`src/rtl/hand_sign_accumulator.sv`:
```
// hand_sign_accumulator
//   Decodes a W-finger hand sign into a count, debounces it (a value must be
//   seen STABLE consecutive cycles to commit, and commits only once per hold),
//   and accumulates committed valid counts into a saturating sum.
//
// Ports
//   clk      in   rising-edge clock
//   reset    in   synchronous active-high reset of all state
//   clear    in   synchronous clear of sum / sum_sat only
//   hs       in   [W-1:0]     hand sign, bit 0 = first finger
//   n        out  [NW-1:0]    last committed valid count
//   n_valid  out              one-cycle pulse per valid commit
//   err      out              one-cycle pulse per invalid-pattern commit
//   sum      out  [SUM_W-1:0] saturating sum of committed valid counts
//   sum_sat  out              sticky: an addition saturated since last clear
//
// There is no handshake: hs is sampled every cycle, and n/n_valid/err/sum are
// registered so that a commit becomes visible in the cycle after the edge
// that sampled its STABLE-th identical decode.
module hand_sign_accumulator #(
  parameter int W      = 5,
  parameter int STABLE = 4,
  parameter int SUM_W  = 8,
  localparam int NW    = $clog2(2*W+1)
) (
  input  logic             clk,
  input  logic             reset,
  input  logic             clear,
  input  logic [W-1:0]     hs,
  output logic [NW-1:0]    n,
  output logic             n_valid,
  output logic             err,
  output logic [SUM_W-1:0] sum,
  output logic             sum_sat
);

  localparam logic [7:0]       CNT_LAST = 8'(STABLE - 1);
  localparam int               AW       = ((SUM_W > NW) ? SUM_W : NW) + 1;
  localparam logic [SUM_W-1:0] SUM_MAX  = '1;

  typedef enum logic [0:0] {TRACK = 1'b0, HELD = 1'b1} state_e;

  state_e           state_q, state_d;
  logic [NW-1:0]    cand_q, cand_d;
  logic [7:0]       cnt_q, cnt_d;
  logic [NW-1:0]    n_q, n_d;
  logic             n_valid_q, n_valid_d;
  logic             err_q, err_d;
  logic [SUM_W-1:0] sum_q, sum_d;
  logic             sum_sat_q, sum_sat_d;

  logic [NW-1:0]    decode;
  logic             commit;
  logic [AW-1:0]    sum_ext;

  // Decode: k low fingers -> k, (W-j) high fingers -> W+j, none -> 2W,
  // anything else -> 0 (invalid).
  always_comb begin
    decode = '0;
    if (hs == '0) decode = NW'(2*W);
    for (int k = 1; k <= W; k++) begin
      if (hs == W'((1 << k) - 1)) decode = NW'(k);
    end
    for (int j = 1; j < W; j++) begin
      if (hs == W'(~((1 << j) - 1))) decode = NW'(W + j);
    end
  end

  // State register and all datapath flops.
  always_ff @(posedge clk) begin
    if (reset) begin
      state_q   <= HELD;
      cand_q    <= '0;
      cnt_q     <= '0;
      n_q       <= '0;
      n_valid_q <= 1'b0;
      err_q     <= 1'b0;
      sum_q     <= '0;
      sum_sat_q <= 1'b0;
    end else begin
      state_q   <= state_d;
      cand_q    <= cand_d;
      cnt_q     <= cnt_d;
      n_q       <= n_d;
      n_valid_q <= n_valid_d;
      err_q     <= err_d;
      sum_q     <= sum_d;
      sum_sat_q <= sum_sat_d;
    end
  end

  // Next-state: any change of decode restarts the run with this sample as
  // its first; HELD absorbs further identical samples so a hold commits once.
  always_comb begin
    state_d = state_q;
    cand_d  = cand_q;
    cnt_d   = cnt_q;
    case (state_q)
      TRACK: begin
        if (decode != cand_q) begin
          cand_d = decode;
          cnt_d  = 8'd1;
        end else if (cnt_q == CNT_LAST) begin
          state_d = HELD;
        end else begin
          cnt_d = cnt_q + 8'd1;
        end
      end
      HELD: begin
        if (decode != cand_q) begin
          state_d = TRACK;
          cand_d  = decode;
          cnt_d   = 8'd1;
        end
      end
      default: state_d = HELD;
    endcase
  end

  // Outputs: clear zeroes the accumulator before any same-cycle addition.
  always_comb begin
    commit    = (state_q == TRACK) && (decode == cand_q) && (cnt_q == CNT_LAST);
    n_d       = n_q;
    n_valid_d = 1'b0;
    err_d     = 1'b0;
    sum_d     = clear ? '0 : sum_q;
    sum_sat_d = clear ? 1'b0 : sum_sat_q;
    sum_ext   = '0;
    if (commit) begin
      if (decode == '0) begin
        err_d = 1'b1;
      end else begin
        n_d       = decode;
        n_valid_d = 1'b1;
        sum_ext   = AW'(sum_d) + AW'(decode);
        if (sum_ext > AW'(SUM_MAX)) begin
          sum_d     = SUM_MAX;
          sum_sat_d = 1'b1;
        end else begin
          sum_d = sum_ext[SUM_W-1:0];
        end
      end
    end
  end

  assign n       = n_q;
  assign n_valid = n_valid_q;
  assign err     = err_q;
  assign sum     = sum_q;
  assign sum_sat = sum_sat_q;

endmodule

```
`config.mk`:
```
export PLATFORM = asap7
export DESIGN_NAME = hand_sign_accumulator
export DESIGN_NICKNAME = d
export VERILOG_FILES = /design/src/rtl/hand_sign_accumulator.sv
export SDC_FILE = /design/constraint.sdc
export NUM_CORES = 1
export LEC_CHECK = 0
export BUFFER_PORTS_ARGS = -buffer_cell BUFx2_ASAP7_75t_R
export CORE_MARGIN = 2
export CORE_UTILIZATION = 30
export CORNER = BC
export CTS_CLUSTER_SIZE = 14
export DETAILED_ROUTE_END_ITERATION = 7
export SYNTH_ARGS = -nofsm -noshare
export SYNTH_HDL_FRONTEND = slang
export SYNTH_SLANG_ARGS = --single-unit
```
`constraint.sdc`:
```
# times in ps, capacitances in fF
create_clock -name clk -period 330 [get_ports clk]
set_clock_uncertainty 5 [all_clocks]
set_input_delay 33 -clock clk [delete_from_list [all_inputs] [get_ports clk]]
set_output_delay 33 -clock clk [all_outputs]
set_load 1 [all_outputs]
```
# Yosys cells after proc, flatten, opt, wreduce, memory -nomap -nowiden
# Index checks and enable logic that the tools add are counted.
# classes
n_mux	29
bitwise_logic	3
reduce_logical	7
n_addsub	2
eq_ne	14
order_cmp	1
# ops
operator	count
$mux 8	7
$mux 4	11
$eq 5x5->1 const B	5
$pmux 8 s2	1
$add 8x4->9	1
$gt 9x8->1 const B	1
$mux 1	9
$add 8x1->8 const B	1
$eq 8x2->1 const B	1
$eq 5x1->1 const B	1
$eq 5x2->1 const B	1
$eq 5x3->1 const B	1
$eq 5x4->1 const B	1
$logic_not 5->1	1
$eq 4x4->1	1
$logic_not 4->1	1
$ne 4x4->1	1
$reduce_and 2->1	2
$ne 3x3->1 const B	1
$not 1->1	3
$logic_and 1x1->1	2
$ne 2x1->1 const B	1
$pmux 1 s2	1
$reduce_or 2->1	1
# totals
output_inout_bits	15
register_bits	28
inputBits	8

# Depth between registers and ports, before layout
# Gate-level depths: netlist (run 1).
# depth
depth_word	16
depth_mapped	12
mapped_depth_nobuf	12

# Worst setup path before layout (run 1)
# No wires, ideal clock.
# synth_timing
kind	input-to-reg
from	in hs[3]
to	reg sum_q[7] (netlist: sum[7])
t_required_ps	309.7
setup_time_ps	15.3
t_arrival_ps	247.1
stages	12
slack_ps	62.6
cell_sequence	BUFx2 NAND2x1 OR3x1 OA211x2 AO21x1 MAJx2 FAx1 AND2x2 OR4x1 INVx1 OR3x1 AOI21x1
# synth_via
elab_chain_cells	16
word_cells_on_any_way	29
classes_between	add/sub: 1; order compare: 1; eq/ne: 10; mux: 13; reduce/logical: 4
# synth_rtl
item	line	rtl
from (decl)	29	input logic [W-1:0] hs,
$logic_not 5->1	60	if (hs == '0) decode = NW'(2*W);
$mux 4	60	
$mux 4 (5 in a row)	62	if (hs == W'((1 << k) - 1)) decode = NW'(k);
$mux 4 (3 in a row)	65	if (hs == W'(~((1 << j) - 1))) decode = NW'(W + j);
$mux 4 *	65	
$add 8x4->9	135	sum_ext = AW'(sum_d) + AW'(decode);
$gt 9x8->1	136	if (sum_ext > AW'(SUM_MAX)) begin
$mux 8	136	
$mux 8	130	if (decode == '0) begin
$mux 8 *	129	if (commit) begin
to (signal assigned)	87	sum_q <= sum_d;
to (decl)	49	logic [SUM_W-1:0] sum_q, sum_d;
# Mark *: on every way between the ends. The rest lies on a longest branch, timed or not.
# A chain may end at the register's enable or synchronous reset.

# Worst setup path after layout (run 1)
# layout_timing
from	reg sum_q[1] (netlist: sum[1])
to	reg sum_q[7] (netlist: sum[7])
# layout_via
elab_chain_cells	6
# layout_rtl
item	line	rtl
$mux 8 *	126	sum_d = clear ? '0 : sum_q;
$add 8x4->9 *	135	
$gt 9x8->1	136	
$mux 8 *	136	
$mux 8 *	130	
$mux 8 *	129	
# Marked as above.

==> results of run 1 <==
worst reg2reg max path: cells and delay by family (launching register included):
| family | cells | stage delay (ps) |
|---|---|---|
| fa+ha+maj | 2 | 41 |
| compound gates | 4 | 74 |
| buf+inv | 2 | 21 |
| flops | 1 | 48 |
| simple gates | 4 | 71 |
report_power, final:
part	switching [mW]	internal, mW	leakage [nW]
Combinational	0.0268	0.0179	14.4
Sequential	0.00249	0.130	4.59
Clock	0.0405	0.0198	0.217
per-stage QoR:
stage                     power [mW]  setup WS [ps]  instance area (um^2)  hold slack [ps]
final                          0.238           63.9                  30.9             2.30
after global routing           0.245           56.6                  30.9             2.26
after CTS                      0.239           65.3                  30.9             2.21
after detailed placement       0.183           48.1                  30.5             43.4
after global placement         0.183           50.8                  30.5             43.0
after floorplan                0.180           62.6                  27.7             40.8
cell usage in the layout (no fill, tap or decap), drive strengths merged, types with 2 or more instances in the layout:
master and count:
INV 30, DFFHQN 28, BUF 28, AND2 17, OR3 13, NOR2 11, AND3 11, NAND2 8
OR2 8, AO21 8, OA211 7, AND4 7, XOR2 7, OR4 6, OA21 6, XNOR2 6
AOI21 5, OAI21 4, OA31 3, MAJ 3, AND5 3, OR5 2, AOI211 2, NOR3 2
OAI22 2, AO31 2, FA 2
worst paths after layout:
| kind | start | end | slack, ps | cells past startpoint |
|---|---|---|---|---|
| min reg2reg | cnt_q[6] | cnt_q[6] | 45 | 2 |
| min | reset | cnt_q[0] | 2 | 2 |
| max reg2reg | sum[1] | sum[7] | 64 | 12 |
| max | sum[1] | sum[7] | 64 | 12 |
area by class of cell:
class                           instances  area, um^2
Fill cell                             456        59.5
Multi-Input combinational cell        151        17.2
Sequential cell                        28        8.16
Tap cell                               70        2.04
Timing Repair Buffer                   24        1.78
Inverter                               30        1.33
Clock buffer                            4       0.335
metal layers:
layer	vias up	part of all wire, %
M4	10	7.0
M7	-	0
M3	88	46
M1	785	-
M5	0	2.1
M6	0	0
M2	1018	45
cells by family (layout without fill, tap and decap cells):
group,count (synthesis),count (layout),share of synthesized area [%]
xor gates and xnor gates,13,13,7.63
buffers and inverters,40,58,8.42
DFF,28,28,29.5
AOI/OAI and AO/OA,44,44,20.6
adders and majority gates,5,5,2.89
and+or+nand+nor,89,89,31.0
sequential cells by signal, summed over array words and instances, names as in the netlist:
register	count
cand_q	4
cnt_q	8
err	1
n	4
n_valid	1
state_q	1
sum	8
sum_sat	1
==> key figures, run 1 <==
Status
  • Result of the run: finished clean

Drt
  • Routed length on M2: ~240 um
  • Detail-routed net length per standard cell: 1.72 um
  • Overall routed net length: 529 um
  • Remaining design rule violation count: 0
  • Via/cell ratio: slightly above 6
  • DR iter-0 viols: 44
  • Routed length on M4: roughly 37 um
  • Routed M3 length: roughly 240 um
  • Post-detailed-route count of antenna-violating nets: 0
  • Detailed Routing Iterations Pass 1: 2
  • Via count of the routed design: approximately 1900

Cells and area
  • Non-Filler Instances: ~310
  • Nets@finish: around 250
  • ANT cells: 0
  • Final core utilization: 34.2%
  • Area growth, synth to finish: 11.4%
  • Fraction of final layout cells with drive strength greater than 1: 38.4%

Floorplanning
  • Die extent in x: approximately 14 um
  • Area of the die: about 190 um^2
  • Area of the core: between 90 and 100 um^2
  • # IOs: 23
  • Y dimension of the die: roughly 14 um
  • Number of cell rows: 35
  • Starting density of the core: just over 30%

Global routing
  • Largest net degree at the start of global routing: 17
  • Total global-route track usage: between 3 and 4%
  • Highest-utilization routing layer at the global route stage: M2
  • Number of global-route vias before repair: between 1500 and 2000
  • First-pass GRT wire length: slightly below 900 um
  • Aggregate global routing overflow: 0
  • Global routing M2 resource utilization: around 9.0%
  • M3 layer usage reported by global route: 6.66%
  • Global-route M4 utilization: less than 1%

Clock network
  • Post-cts gate resize count: 0
  • Clock network latency to the later pin of the worst-skew pair: 39 ps
  • CTS clock-pin slew for the worst setup and hold paths: between 30 and 40 ps
  • CTS tree: done
  • Clk sink count: 28
  • Depth of the CTS H-tree: 1
  • Number of buffers on the longest clock path: 2
  • Clock root buffer: BUFx2_ASAP7_75t_R
  • Total of hold buffers inserted after clock tree synthesis: 0
  • CTS Buf Count: 3
  • Number of buffers added for setup after CTS: 0

Synth
  • Number of standard cells after synthesis: 219
  • Most frequently used cell type in the post-synthesis netlist: INVx1_ASAP7_75t_R
  • Mean area per synthesized cell: 0.127 um^2
  • Post-synthesis sequential area ratio: between 20% and 30%
  • Synth Net Count: around 230
  • Post-synth ARST share: 0%
  • Cell area after technology mapping: 27.7 um^2
  • Number of flip-flops and latches in the synthesized netlist: 28
  • Ys Warns: 1
  • Distinct cell type count after synthesis: 41
  • Yosys top cell by area: DFFHQNx1_ASAP7_75t_R
  • Top area cells in the synthesized netlist: DFFHQNx1_ASAP7_75t_R 29%, AND2x2_ASAP7_75t_R 5.4%, INVx1_ASAP7_75t_R 4.6%
  • Predominant post-synthesis flop cell: DFFHQNx1_ASAP7_75t_R
  • Share of the synthesized area in the top cell type: a little under 30%
  • Commonest cells in the netlist: 29 x INVx1_ASAP7_75t_R, 28 x DFFHQNx1_ASAP7_75t_R, 17 x AND2x2_ASAP7_75t_R, 12 x OR3x1_ASAP7_75t_R, 11 x NOR2x1_ASAP7_75t_R

Critical path
  • Top delay family on crit path: compound AO/OA/AOI/OAI gates
  • Library cell contributing the largest single delay on the critical path: DFFHQNx1_ASAP7_75t_R
  • Crit path capture type: flip-flop
  • Required @ worst endpoint: about 360 ps
  • Top cell by count, worst path: INVx1_ASAP7_75t_R
  • Critical-path maximum fanout: 4
  • Setup CP Type: reg -> reg
  • Crit path DAT: roughly 300 ps
  • Buffers plus inverters on the worst setup path: 2
  • Crit-path cells: NOR2x1 -> INVx1 -> OA31x2 -> AO32x1 -> AO21x1 -> MAJx2 -> FAx1 -> AND2x2 -> OR4x1 -> INVx1 -> OR3x1 -> AOI21x1
  • Critical Path Start Type: flip-flop
  • Worst stage delay on the critical path: around 48 ps

Placed design
  • Detailed placer's ending HPWL: about 420 um
  • IO buf count: 22
  • Total placed cells including tap cells: about 300
  • Routability congestion estimate from global placement: between 0.5 and 0.6

STA
  • Hold violation total from the final report: 0
  • Achievable frequency: 3760 MHz
  • Relative slew margins: approximately 75%
  • Fin crit period: about 270 ps
  • Setup repair after global routing missed its margin: false
  • Share of the clock period used by the worst path: around 80%
  • Final total negative setup slack: 0 ps
  • Slew at the pin closest to its max-slew limit: roughly 81 ps
  • Setup Viol. Count Final: 0
  • Max-slew violation count: 0

Hold path
  • Type of the tightest min-delay check: in -> reg

Power and ir drop
  • Areal power density over the cells: ~7700 nW/um^2
  • Worst-case vdd ir drop: between 1500 and 2000 uV
  • Lkg Pwr: around 19 nW

Flow run
  • Number of max-cap violations: 0
No activity file was read; power rests on OpenSTA's default activity.
==> run 2, diff against run 1 <==
Settings changed: ABC_AREA set to 1.
Clock period 330 ps to 275 ps, I/O delays scaled along.
==> run 2 against run 1 <==
Cell area increased by 6.2%. Worst setup slack got worse by 21 ps. Sequential share of layout area decreased by 1.5 points. Area after synthesis increased by 5.1%. Die area increased by 3.6%. Critical path type unchanged. Largest cell class unchanged.
==> key figures, run 2 <==
Status
  • Result of the run: finished clean

Hold path
  • Start point of the worst hold path: reset
  • Type of the tightest min-delay check: in -> reg

Critical path
  • Setup CP Type: reg -> reg
  • Required @ worst endpoint: between 300 and 400 ps
  • Worst reg2reg path startpoint: sum[1]
  • Crit path DAT: ~260 ps
  • Crit path from: sum[1]
  • Critical-path maximum fanout: 4
  • FF-to-FF End: sum[2]
  • Cells on worst reg2reg path: 10
  • Register-to-Register Setup Slack: ~43 ps
  • Critical Path Start Type: flip-flop
  • Critical path capture point: sum[2]
  • Crit path capture type: flip-flop

Drt
  • Via count of the routed design: roughly 1800
  • Detailed Routing Iterations Pass 1: 2
  • Post-detailed-route count of antenna-violating nets: 0
  • Overall routed net length: roughly 480 um
  • DR iter-0 viols: 7
  • Via/cell ratio: between 5 and 6
  • Remaining design rule violation count: 0
  • Detail-routed net length per standard cell: 1.40 um

Floorplanning
  • # IOs: 23
  • Area of the die: 192 um^2
  • Area of the core: ~92 um^2
  • Number of cell rows: 35
  • Y dimension of the die: 13.9 um
  • Die extent in x: between 10 and 15 um
  • Starting density of the core: 31.5%

Synth
  • Share of the synthesized area in the top cell type: between 20 and 30%
  • Ys Warns: 1
  • Most frequently used cell type in the post-synthesis netlist: INVx1_ASAP7_75t_R
  • Mean area per synthesized cell: ~0.12 um^2
  • Post-synthesis sequential area ratio: between 20% and 30%
  • Post-synth ARST share: 0%
  • Predominant post-synthesis flop cell: DFFHQNx1_ASAP7_75t_R
  • Yosys top cell by area: DFFHQNx1_ASAP7_75t_R
  • Top area cells in the synthesized netlist: DFFHQNx1_ASAP7_75t_R 28%, NOR2x1_ASAP7_75t_R 9.3%, AOI21x1_ASAP7_75t_R 7.2%
  • Cell area after technology mapping: roughly 29 um^2
  • Number of flip-flops and latches in the synthesized netlist: 28
  • Number of standard cells after synthesis: approximately 250
  • Distinct cell type count after synthesis: 30
  • Synth Net Count: between 200 and 300
  • Commonest cells in the netlist: 47 x INVx1_ASAP7_75t_R, 31 x NOR2x1_ASAP7_75t_R, 28 x DFFHQNx1_ASAP7_75t_R, 22 x NAND2x1_ASAP7_75t_R, 18 x AOI21x1_ASAP7_75t_R

STA
  • Hold violation total from the final report: 0
  • Fin crit period: approximately 230 ps
  • Relative slew margins: a little under three quarters
  • Setup repair after global routing missed its margin: false
  • Max-slew violation count: 0
  • Slew at the pin closest to its max-slew limit: between 90 and 100 ps
  • Final total negative setup slack: 0 ps
  • Achievable frequency: roughly 4300 MHz
  • Share of the clock period used by the worst path: 84.4%
  • Setup Viol. Count Final: 0

Clock network
  • Depth of the CTS H-tree: 1
  • Number of buffers added for setup after CTS: 0
  • Clock network latency to the later pin of the worst-skew pair: approximately 39 ps
  • Number of buffers on the longest clock path: 2
  • CTS Buf Count: 3
  • CTS tree: done
  • Clock root buffer: BUFx2_ASAP7_75t_R
  • Post-cts gate resize count: 0
  • Total of hold buffers inserted after clock tree synthesis: 0
  • CTS clock-pin slew for the worst setup and hold paths: between 30 and 40 ps
  • Clk sink count: 28

Cells and area
  • Top library cells by usage in the layout, fill and taps aside: 47 x INVx1_ASAP7_75t_R, 31 x NOR2x1_ASAP7_75t_R, 28 x DFFHQNx1_ASAP7_75t_R
  • Fraction of final layout cells with drive strength greater than 1: between 20% and 30%
  • Nets@finish: around 280
  • Combined flip-flop and latch cell area: 8.16 um^2
  • Area growth, synth to finish: 12.5%
  • Layout filler cell count: approximately 480
  • Total area of multi-input combinational cells: between 15 and 20 um^2
  • Most common cell after layout, fill and taps aside: INVx1_ASAP7_75t_R
  • Final core utilization: between 30 and 40%
  • ANT cells: 0

Placed design
  • Routability congestion estimate from global placement: between 0.5 and 0.6
  • Detailed placer's ending HPWL: roughly 410 um
  • IO buf count: 22

Global routing
  • Total global-route track usage: between 3 and 4%
  • Aggregate global routing overflow: 0
  • Number of global-route vias before repair: between 1500 and 2000
  • First-pass GRT wire length: between 800 and 900 um
  • Largest net degree at the start of global routing: 16

Power and ir drop
  • Lkg Pwr: between 20 and 25 nW
  • Areal power density over the cells: 9230 nW/um^2
  • Worst-case vdd ir drop: roughly 3200 uV

Flow run
  • Number of max-cap violations: 0
==> run 2: cell count changes after synthesis, sizes merged, moves of 5 or more <==
cell	delta
OR2	-7
OR3	-12
OAI21	+11
NAND2	+20
AND2	-6
OR4	-5
NOR2	+26
AOI21	+13
OA211	-7
INV	+22
==> run 2: worst min path at each step <==
stage,to,slack (ps),depth (start not counted)
CTS,cnt_q[4],3,2
floorplan,n[2],30,1
global route,cnt_q[4],2,2
detailed placement,n[3],32,1
finish,sum[7],2,2
global placement,n[3],31,1
==> run 2: final cells by class <==
cell class / instances / share of cell area [%]
Inverter: 52 / 7.21
Tap cell: 70 / 6.23
Sequential cell: 28 / 24.9
Clock buffer: 4 / 1.02
Multi-Input combinational cell: 161 / 54.8
Timing Repair Buffer: 25 / 5.87
==> run 2: metal layers <==
| layer | track usage [%] | wire length (um) | up-vias |
|---|---|---|---|
| M2 | 7.16 | 217 | 935 |
| M7 | 0 | 0 | - |
| M4 | 1.04 | 28 | 11 |
| M5 | 0.686 | 8 | 0 |
| M6 | 0 | 0 | 0 |
| M3 | 6.24 | 222 | 54 |
| M1 | - | - | 803 |
==> run 2: cell families (layout without fill, tap and decap cells) <==
kind of cell,count (synthesis),count (layout),share of synthesized area [%]
compound gates,47,47,18.2
buf+inv,58,81,10.4
xor+xnor,13,13,7.26
simple gates,99,99,34.7
fa+ha+maj,2,2,1.40
flops,28,28,28.0
==> run 2: power breakdown <==
part	internal, mW	leakage, nW	switching [mW]
clock network	0.0238	0.217	0.0480
logic	0.0248	15.4	0.0427
registers	0.158	4.58	0.00474
total	0.207	20.2	0.0954
==> run 2: critical path, stage by stage (launching register included) <==
cell and delay (ps):
DFFHQNx1_ASAP7_75t_R 46, NOR2x1_ASAP7_75t_R 18, INVx1_ASAP7_75t_R 23, OAI21x1_ASAP7_75t_R 14
AOI21x1_ASAP7_75t_R 12, AOI21x1_ASAP7_75t_R 13, FAx1_ASAP7_75t_R 24, AND3x1_ASAP7_75t_R 30
AO21x1_ASAP7_75t_R 17, OAI21x1_ASAP7_75t_R 8, AOI21x1_ASAP7_75t_R 12
==> run 2: per-stage QoR <==
step | worst slack (ps) | power [mW] | cells | instance area, um^2 | hold WS (ps)
final | 42.9 | 0.303 | 340 | 32.8 | 2.32
after global routing | 31.9 | 0.312 | 340 | 32.8 | 2.22
after CTS | 41.7 | 0.305 | 340 | 32.8 | 2.70
after detailed placement | 8.98 | 0.237 | 336 | 32.4 | 31.5
after global placement | 7.38 | 0.237 | 336 | 32.4 | 31.3
after floorplan | 33.7 | 0.229 | 247 | 29.1 | 30.1
